[config.mk]
export PLATFORM = ihp-sg13g2
export DESIGN_NAME = nibble_serial_sub
export DESIGN_NICKNAME = d
export VERILOG_FILES = /design/src/rtl/nibble_serial_sub.sv
export SDC_FILE = /design/constraint.sdc
export NUM_CORES = 1
export LEC_CHECK = 0
export BUFFER_PORTS_ARGS = -buffer_cell sg13g2_buf_2
export CORE_MARGIN = 35
export CORE_UTILIZATION = 35
export CTS_CLUSTER_DIAMETER = 80
export DETAILED_ROUTE_END_ITERATION = 7
export HOLD_SLACK_MARGIN = 0.15
export PLACE_DENSITY_LB_ADDON = 0.2
export SYNTH_ARGS = -nofsm -noshare
export SYNTH_HDL_FRONTEND = slang
export SYNTH_SLANG_ARGS = --single-unit
[constraint.sdc]
create_clock -name clk -period 2.26 [get_ports clk]
set_clock_uncertainty 0.15 [all_clocks]
set_input_delay 0.452 -clock clk [delete_from_list [all_inputs] [get_ports clk]]
set_output_delay 0.452 -clock clk [all_outputs]
set_load 0.01 [all_outputs]
[src/rtl/nibble_serial_sub.sv]
// nibble_serial_sub: serial two's-complement subtractor, one 4-bit nibble per cycle.
// Each nibble is summed in carry-select form: the low 2 bits ripple from the
// carry register, and the high 2 bits are formed for both carry-ins and then selected.
// Optional feature macro: NSUB_ADD_MODE_EN adds the port `op` (1 = subtract, 0 = add).
module nibble_serial_sub #(
  parameter int NIB = 4
) (
  input  logic             clk,
  input  logic             rst_n,
  input  logic             start,
`ifdef NSUB_ADD_MODE_EN
  input  logic             op,
`endif
  input  logic [4*NIB-1:0] A,
  input  logic [4*NIB-1:0] B,
  output logic             busy,
  output logic             done,
  output logic [4*NIB-1:0] D,
  output logic             Bout,
  output logic             V
);

  localparam int W  = 4 * NIB;
  localparam int CW = (NIB > 1) ? $clog2(NIB) : 1;
  localparam logic [CW-1:0] LAST = CW'(NIB - 1);

  typedef enum logic [1:0] {IDLE, BUSY, DONE} state_t;

  state_t          state_reg, state_next;
  logic [CW-1:0]   cnt_reg;
  logic            carry_reg;
  logic [W-1:0]    opa_reg, opb_reg;
  logic            sub_reg;
  logic            op_in;
  logic            accept;
  logic            last;

  logic [3:0]      nib_a [NIB];
  logic [3:0]      nib_b [NIB];
  logic [3:0]      na, nb;
  logic [2:0]      lo, hi0, hi1, hi;
  logic [3:0]      nib_sum;
  logic            nib_cout;
  logic            top_cin;

`ifdef NSUB_ADD_MODE_EN
  assign op_in = op;
`else
  assign op_in = 1'b1;
`endif

  assign accept = start && ((state_reg == IDLE) || (state_reg == DONE));
  assign last   = (cnt_reg == LAST);
  assign busy   = (state_reg == BUSY);
  assign done   = (state_reg == DONE);

  // Split the operand registers into nibble lanes so the active lane is a plain mux.
  generate
    for (genvar gi = 0; gi < NIB; gi++) begin : g_lane
      assign nib_a[gi] = opa_reg[4*gi +: 4];
      assign nib_b[gi] = opb_reg[4*gi +: 4];
    end
  endgenerate

  // Carry-select sum of the active nibble.
  always_comb begin
    na       = nib_a[cnt_reg];
    nb       = nib_b[cnt_reg];
    lo       = {1'b0, na[1:0]} + {1'b0, nb[1:0]} + {2'b00, carry_reg};
    hi0      = {1'b0, na[3:2]} + {1'b0, nb[3:2]};
    hi1      = hi0 + 3'd1;
    hi       = lo[2] ? hi1 : hi0;
    nib_sum  = {hi[1:0], lo[1:0]};
    nib_cout = hi[2];
    // The carry into the nibble's top bit is recovered from its sum bit.
    top_cin  = nib_sum[3] ^ na[3] ^ nb[3];
  end

  // State register.
  always_ff @(posedge clk or negedge rst_n) begin
    if (!rst_n) state_reg <= IDLE;
    else        state_reg <= state_next;
  end

  // Next-state logic: NIB BUSY cycles, then one DONE cycle; start in DONE re-launches.
  always_comb begin
    state_next = state_reg;
    case (state_reg)
      IDLE:    if (start) state_next = BUSY;
      BUSY:    if (last)  state_next = DONE;
      DONE:    state_next = start ? BUSY : IDLE;
      default: state_next = IDLE;
    endcase
  end

  // Operand capture on an accepted start and nibble-by-nibble result accumulation.
  always_ff @(posedge clk or negedge rst_n) begin
    if (!rst_n) begin
      cnt_reg   <= '0;
      carry_reg <= 1'b0;
      opa_reg   <= '0;
      opb_reg   <= '0;
      sub_reg   <= 1'b1;
      D         <= '0;
      V         <= 1'b0;
      Bout      <= 1'b0;
    end else if (accept) begin
      cnt_reg   <= '0;
      opa_reg   <= A;
      opb_reg   <= op_in ? ~B : B;
      carry_reg <= op_in;
      sub_reg   <= op_in;
    end else if (state_reg == BUSY) begin
      D[4*cnt_reg +: 4] <= nib_sum;
      carry_reg         <= nib_cout;
      cnt_reg           <= last ? '0 : cnt_reg + 1'b1;
      if (last) begin
        V    <= top_cin ^ nib_cout;
        Bout <= sub_reg ? ~nib_cout : nib_cout;
      end
    end
  end

endmodule

== Word level (Yosys, flattened, before mapping) ==
Index checks and enable logic that the tools add are counted.
Word-level totals
  register bits after elaboration: 55
  input bits: 35
  output and inout bits: 20
Cells by class
  add/subtract/negate cells: 6
  $lt $le $gt $ge: 1
  eq/ne operators: 5
  shifts and indexed selects: 2
  muxes and demuxes: 17
  bitwise operators: 7
  reduce and logical (&&, ||, !) cells: 7
Operators by type and width (number)
  negator 4 -> 34 bit: 1
  variable shift 4 x 34 -> 16 bit, first input constant: 1
  indexed part select 4 x 34 -> 16 bit: 1
  binary-select mux 4 bit (select 2 bit): 2
  bitwise mux 16 bit: 1
  2-to-1 mux 4 bit: 4
  NOT 16 bit: 1
  2-to-1 mux 2 bit: 5
  adder 2 x 2 -> 3 bit: 2
  case mux 2 bit (3 select lines): 1
  == test 2 bit, second input constant: 2
  AND reduction 2 bit: 2
  adder 3 x 1 -> 3 bit: 1
  adder 3 x 1 -> 3 bit, second input constant: 1
  greater-or-equal comparator 3 bit, second input constant: 1
  2-to-1 mux 1 bit: 3
  2-to-1 mux 3 bit: 1
  NOT 2 -> 3 bit: 1
  AND reduction 3 bit: 1
  bitwise XOR 1 bit: 3
  adder 2 x 1 -> 2 bit, second input constant: 1
  == test 2 x 1 -> 1 bit, second input constant: 1
  logical NOT 2 bit: 1
  != test 2 x 1 -> 1 bit, second input constant: 1
  other kinds (5): 6

== Depth between registers and ports, before layout ==
Gate-level depths: netlist (run 1).
  depth in word-level cells: 10
  depth in mapped cells: 8
  depth with buffers taken out: 7

== Worst setup path after synthesis (run 1) ==
No wires, ideal clock.
  path type: flip-flop to flip-flop
  start: reg cnt_reg[0]
  end: reg D[7]
  arrival time: 1.211 ns
  data required time: 1.989 ns
  path slack: 0.778 ns
  stages on the path, launching flop included: 9
  path buffers: 3
  clock period less this slack: 1.482 ns
  path through: dfrbpq_1 buf_16 buf_16 mux4_1 xnor2_1 buf_4 nand3_1 a21o_1 nand3_1
Between the ends
  cells in the longest elaborated chain, start to end: 9
  elaborated cells between the ends (all ways): 16
RTL lines
  from (decl): line 30  | logic [CW-1:0] cnt_reg;
  from (signal assigned): line 116  | cnt_reg <= last ? '0 : cnt_reg + 1'b1;
  NOT 2 -> 3 bit (not written as such): line 67, 68
  binary-select mux 4 bit (select 2 bit) (on tied branches): line 67, 68
  2-to-1 mux 4 bit (on tied branches) (2 in series): line 67, 68
  adder 2 x 2 -> 3 bit (on tied branches): line 70, 69
  adder 3 x 1 -> 3 bit (on tied branches): line 71, 69
  2-to-1 mux 3 bit: line 72  | hi = lo[2] ? hi1 : hi0;
  indexed part select 4 x 34 -> 16 bit: line 114  | D[4*cnt_reg +: 4] <= nib_sum;
  bitwise mux 16 bit *: line 114
  to (signal, indexed assignment): line 114
  to (decl): line 18  | output logic [4*NIB-1:0] D,
Mark *: on every way between the ends. The rest lies on a longest branch, timed or not. The select of a mux whose other input is x is not followed.
A chain may end at the register's enable or synchronous reset.

== Final worst setup path (run 1) ==
  start: reg cnt_reg[0]
  end: reg D[11]
The elaborated chain is that of the path after synthesis.

==> run metrics, run 1 <==
I/O pins 55; post-CTS setup buffer count 0; Tightest Pin Transition 503 ps; number of global-route vias before repair 2214; number of nets in the layout 358; element type at the critical path end flip-flop; total setup violations reported at the end of the flow 0; first drt pass iteration count 4; depth of the worst register-to-register path 8; final estimated routing congestion in global placement 0.536; number of antenna violations at the first check in global routing 0; Die Y-Extent 189 µm; Slew Limit Headroom 79.9%; final-report max-slew violation count 0; WS Path Type reg2reg; maximum number of pins on one net before global-route repair 9; clock latency on the worst-skew pair 240 ps; Cell Count, Final, Fillers Out 322; total gr overflow 0; TritonCTS clock tree built; leading cell types in the layout, fill and taps excluded sg13g2_dfrbpq_1, sg13g2_buf_2, sg13g2_buf_1; max_cap viols 0; total detailed-routing wirelength 10200 µm; clock root buffer sg13g2_buf_4; number of warnings printed during yosys synthesis 1; # DRC 0; pins over their fanout limit 0; Avg Cell Area, Syn 21.0 µm²; leading cell type in the layout, fill and taps excluded sg13g2_dfrbpq_1; Bufs on Longest Clock Path 2; synth-to-layout area growth 15.7%; Num CTS Buffers 9; placed cell count 302; number of levels the H-tree was split into 3; vias 2020; GRT Total Usage 3.94%; remaining number of nets flagged by the antenna check after routing 0; RSZ-0062 raised after global routing no; via count normalized by instance count 6.27; number of core rows 30; flip-flop and latch count after synthesis 55; die span in x 189 µm; full die area 0.0356 mm²; count of different cell masters after synthesis 28; Final Hold Viols 0; class of the worst hold path reg2reg; Post-Synthesis Cell Area 0.00493 mm²; hold path depth 2; Max Fanout on Critical Path 8; core area 0.0134 mm²; Max Freq 0.523 GHz; run status complete, no violations; sequential area share after synthesis 54.6%; ratio of final minimum period to clock period 84.7%; Final min period 1910 ps; total clock sinks 55; data required time at the worst endpoint 2220 ps; wire length of the first global-routing pass 15600 µm; Port Buffer Count 54; data arrival time of the worst path 1880 ps; initial cell density of the core 36.7%; clock transition at the register clock pins on the worst setup and hold paths after CTS 50 ps; syn_nets 270; setup tns final 0 ps; diodes inserted 0; number of tap cells added at floorplan 0; count of mapped cells out of synthesis 235; per-cell routed wire length 31.6 µm; estimated wirelength of the detail-placed design 7980 µm; fraction of final layout cells sized beyond drive strength 1 20.2%; critical path launch point type flip-flop; Detailed Route Iter0 Violations 87
==> stage by stage <==
stage,cell area [µm²],utilization [%],setup WS [ps],hold slack (ps)
floorplan,4930,-,778,112
global placement,5410,40.2,423,123
detailed placement,5410,40.2,349,128
CTS,5700,42.4,326,152
global route,5700,42.4,192,166
finish,5700,42.4,347,148
==> final timing paths <==
check	from	slack [ps]	to
setup / recovery	cnt_reg[0]$_DFFE_PN0P_	350	D[11]$_DFFE_PN0P_
hold / removal	opb_reg[11]$_DFFE_PN0P_	150	opb_reg[11]$_DFFE_PN0P_
setup reg to reg	cnt_reg[0]$_DFFE_PN0P_	350	D[11]$_DFFE_PN0P_
hold reg to reg	opb_reg[11]$_DFFE_PN0P_	150	opb_reg[11]$_DFFE_PN0P_
max in group asynchronous	rst_n	1140	D[8]$_DFFE_PN0P_
min in group asynchronous	rst_n	300	opb_reg[7]$_DFFE_PN0P_
==> per-layer routing <==
metal	track usage [%]	up-vias	wire length (µm)	part of all wire, %
Metal1	-	1068	-	-
Metal2	8.77	928	4850	48
Metal3	7.10	24	5160	51
Metal4	0	0	179	1.8
Metal5	0	-	0	0
==> logic make-up after synthesis <==
kind of cell,Yosys count,synth area share [%]
simple gates,73,12.6
flops,55,54.6
compound gates,43,9.05
mux,36,16.5
buf+inv,21,5.19
xor+xnor,7,2.06
==> synthesized netlist by cell type <==
| library cell | number | share of area (%) |
|---|---|---|
| sg13g2_mux4_1 | 8 | 6.2 |
| sg13g2_buf_1 | 8 | 1.2 |
| sg13g2_nand3_1 | 11 | 2.0 |
| sg13g2_nand3b_1 | 1 | 0.26 |
| sg13g2_nor3_1 | 14 | 2.6 |
| sg13g2_buf_16 | 2 | 1.8 |
| sg13g2_dfrbpq_1 | 55 | 55 |
| sg13g2_or2_2 | 1 | 0.22 |
| sg13g2_nand2b_1 | 5 | 0.92 |
| sg13g2_a21o_1 | 6 | 1.5 |
| sg13g2_nand4_1 | 2 | 0.44 |
| sg13g2_xnor2_1 | 6 | 1.8 |
| sg13g2_a21oi_1 | 6 | 1.1 |
| sg13g2_mux2_1 | 28 | 10 |
| sg13g2_or3_1 | 1 | 0.26 |
| sg13g2_o21ai_1 | 24 | 4.4 |
| sg13g2_buf_4 | 4 | 1.2 |
| sg13g2_inv_1 | 4 | 0.44 |
| sg13g2_a221oi_1 | 6 | 1.8 |
| sg13g2_xor2_1 | 1 | 0.29 |
| sg13g2_and2_1 | 3 | 0.55 |
| sg13g2_buf_2 | 3 | 0.55 |
| sg13g2_a22oi_1 | 1 | 0.22 |
| sg13g2_nor2_1 | 10 | 1.5 |
| sg13g2_or2_1 | 1 | 0.18 |
| sg13g2_nor2b_1 | 2 | 0.37 |
| sg13g2_nand2_1 | 21 | 3.1 |
| sg13g2_nor2_2 | 1 | 0.22 |
==> worst max-delay path, cell delays in order (launching register included) <==
cell and delay, ps:
sg13g2_dfrbpq_1 280, sg13g2_buf_1 310, sg13g2_mux4_1 370, sg13g2_a21oi_1 100, sg13g2_or3_1 110, sg13g2_and2_1 110
sg13g2_buf_1 170, sg13g2_a21o_1 120, sg13g2_nand3_1 70
==> final cells by class <==
cell class,instances,area [µm²]
clock buffer,9,131
clock inverter,1,5.44
fill,830,7740
inverter,4,21.8
multi-input combinational,159,1980
sequential,55,2690
timing repair buffer,94,871
==> timing repair <==
item	4_1_cts	5_1_grt
hold buffers	10	0
resized for setup	0	0
endpoints found under the setup margin	0	0
hold endpoints to repair	10	0
Power of run 1 is not shown: default switching activity piles up to over one toggle a cycle in this logic, so the estimate is an artifact.
==> run 2: changes to the inputs <==
Settings changed: ABC_AREA from default to 1.
Clock period 2.26 ns to 1.9 ns, I/O delays scaled along.
==> run metrics, run 2 <==
slowest library cell on the worst path sg13g2_dfrbpq_1 (was sg13g2_mux4_1); leading cell types in the layout, fill and taps excluded sg13g2_buf_2, sg13g2_dfrbpq_1, sg13g2_nand2_1 (was sg13g2_dfrbpq_1, sg13g2_buf_2, sg13g2_buf_1); fraction of final layout cells sized beyond drive strength 1 22.8% (was 20.2%); class of the worst hold path reg2reg (unchanged); setup tns final 0 ps (unchanged); Die Y-Extent 183 µm (was 189 µm); total detailed-routing wirelength 9190 µm (was 10200 µm); syn_nets 278 (was 270); cell-by-cell listing of the critical path buf_1, inv_1, nand3_1, nand2_1, nor2_1, nand2_1, a21oi_1, o21ai_1, nand2_2, nand2_1, nand2_2, nand2_2, a21oi_2 (was buf_1, mux4_1, a21oi_1, or3_1, and2_1, buf_1, a21o_1, nand3_1); pins over their fanout limit 0 (unchanged); # DRC 0 (unchanged); full die area 0.0335 mm² (was 0.0356 mm²); data arrival time of the worst path 1680 ps (was 1880 ps); launching instance or port of the critical path cnt_reg[0]$_DFFE_PN0P_ (unchanged); clock latency on the worst-skew pair 230 ps (was 240 ps); buffering stage count on the worst path with inverters included 2 (unchanged); Post-Synthesis Cell Area 0.00447 mm² (was 0.00493 mm²); total setup violations reported at the end of the flow 0 (unchanged); count of mapped cells out of synthesis 243 (was 235); ratio of final minimum period to clock period 90.3% (was 84.7%); most numerous cell in the Yosys netlist sg13g2_dfrbpq_1 (unchanged); number of warnings printed during yosys synthesis 1 (unchanged); Final min period 1720 ps (was 1910 ps); die span in x 183 µm (was 189 µm); WS Path Type reg2reg (unchanged); flip-flop and latch count after synthesis 55 (unchanged); clock transition at the register clock pins on the worst setup and hold paths after CTS 50 ps (about the same); Detailed Route Iter0 Violations 41 (was 87); Max Fanout on Critical Path 7 (was 8); most used standard cells in the synthesized netlist sg13g2_dfrbpq_1, sg13g2_nand2_1, sg13g2_nor2_1 (was sg13g2_dfrbpq_1, sg13g2_mux2_1, sg13g2_o21ai_1); Final Hold Viols 0 (unchanged); longest individual stage delay on the worst path 220 ps (was 370 ps); number of global-route vias before repair 2117 (was 2214); leading cell type in the layout, fill and taps excluded sg13g2_buf_2 (was sg13g2_dfrbpq_1); hold-critical path endpoint V$_DFFE_PN0P_ (was opb_reg[11]$_DFFE_PN0P_); first drt pass iteration count 4 (unchanged); Top Family by Delay on Critical Path simple AND/OR/NAND/NOR gates (was buffers and inverters); count of different cell masters after synthesis 21 (was 28); element type at the critical path end flip-flop (unchanged); total gr overflow 0 (unchanged); GRT Total Usage 3.71% (was 3.94%); R2R setup slack 180 ps (was 350 ps); diodes inserted 0 (unchanged); sequential area share after synthesis 60.3% (was 54.6%); Yosys top cell area share 60.3% (was 54.6%); final estimated routing congestion in global placement 0.498 (was 0.536); number of core rows 29 (was 30); Slew Limit Headroom 86.7% (was 79.9%); run status complete, no violations (unchanged); number of fill cells in the layout 767 (was 830); post-CTS setup buffer count 0 (unchanged); Avg Cell Area, Syn 18.4 µm² (was 21.0 µm²); vias 1960 (was 2020); Max Freq 0.583 GHz (was 0.523 GHz); critical path launch point type flip-flop (unchanged); remaining number of nets flagged by the antenna check after routing 0 (unchanged); initial cell density of the core 36.1% (was 36.7%); Port Buffer Count 54 (unchanged); hold path depth 2 (unchanged); Num CTS Buffers 9 (unchanged); final-report max-slew violation count 0 (unchanged); clock root buffer sg13g2_buf_4 (unchanged); quantity of gates resized following cts 0 (unchanged); max_cap viols 0 (unchanged); number of tap cells added at floorplan 0 (unchanged); maximum number of pins on one net before global-route repair 9 (unchanged); worst min-delay path startpoint V$_DFFE_PN0P_ (was opb_reg[11]$_DFFE_PN0P_); per-cell routed wire length 27.3 µm (was 31.6 µm); synth-to-layout area growth 21.5% (was 15.7%); wire length of the first global-routing pass 13700 µm (was 15600 µm); depth of the worst register-to-register path 13 (was 8); Most used DFF post-synth sg13g2_dfrbpq_1 (unchanged); data required time at the worst endpoint 1860 ps (was 2220 ps); TritonCTS clock tree built (unchanged); Tightest Pin Transition 334 ps (was 503 ps); I/O pins 55 (unchanged); via count normalized by instance count 5.82 (was 6.27); Critical R2R Capture D[11]$_DFFE_PN0P_ (unchanged); number of antenna violations at the first check in global routing 0 (unchanged); core area 0.0124 mm² (was 0.0134 mm²); number of levels the H-tree was split into 3 (unchanged); estimated wirelength of the detail-placed design 7570 µm (was 7980 µm); cell type with the largest total area after synthesis sg13g2_dfrbpq_1 (unchanged); number of nets in the layout 373 (was 358); worst r2r src cnt_reg[0]$_DFFE_PN0P_ (unchanged); RSZ-0062 raised after global routing no (unchanged); total clock sinks 55 (unchanged); Bufs on Longest Clock Path 2 (unchanged); largest cells by area after synthesis sg13g2_dfrbpq_1, sg13g2_nand2_1, sg13g2_mux2_1, sg13g2_o21ai_1, sg13g2_nor2_1 (was sg13g2_dfrbpq_1, sg13g2_mux2_1, sg13g2_mux4_1, sg13g2_o21ai_1, sg13g2_nand2_1)
## run 2: worst max path at each step
stage	end	slack, ps	cells after the start
3_5_place_dp	D[3]$_DFFE_PN0P_	210	13
3_3_place_gp	D[7]$_DFFE_PN0P_	250	13
2_1_floorplan	D[3]$_DFFE_PN0P_	480	12
5_1_grt	D[15]$_DFFE_PN0P_	30	13
4_1_cts	D[3]$_DFFE_PN0P_	190	13
6_report	D[11]$_DFFE_PN0P_	180	13
## run 2: timing repair
action	4_1_cts	5_1_grt
hold endpoints to repair	16	0
hold buffers	16	0
endpoints found under the setup margin	0	0
## run 2: metrics by stage
step           util (%)  setup WS [ps]  hold WS (ps)  std cells  instance area (µm²)
2_1_floorplan         -            478           116        243                 4470
3_3_place_gp       40.7            246           133        311                 5030
3_5_place_dp       40.7            211           136        311                 5030
4_1_cts            43.9            192           152        337                 5430
5_1_grt            43.9           29.1           156        337                 5430
6_report           43.9            185           145        337                 5430
## run 2: per-layer routing
metal	part of all wire, %	track usage [%]	wire length (µm)
Metal2	46	7.83	4250
Metal3	52	7.04	4830
Metal4	1.3	0	117
Metal5	0	0	0
## run 2: layout make-up
class	instances	area [µm²]	area share, %
Multi-Input combinational cell	167	1610	29.6
Clock buffer	9	131	2.41
Sequential cell	55	2690	49.6
Clock inverter	1	5.44	0.100
Inverter	13	72.6	1.34
Timing Repair Buffer	92	922	17.0
## run 2: tightest hold or removal path, cell delays in order (launching register included)
cell and delay [ps]:
sg13g2_dfrbpq_1 180, sg13g2_nand2_1 40, sg13g2_nand2_1 40
## run 2: logic make-up after synthesis
| family | share of synthesized area, % |
|---|---|
| xor+xnor | 1.62 |
| mux | 6.90 |
| flops | 60.3 |
| simple gates | 17.3 |
| buf+inv | 3.78 |
| compound gates | 10.1 |
Power of run 2 is left out for the same reason.
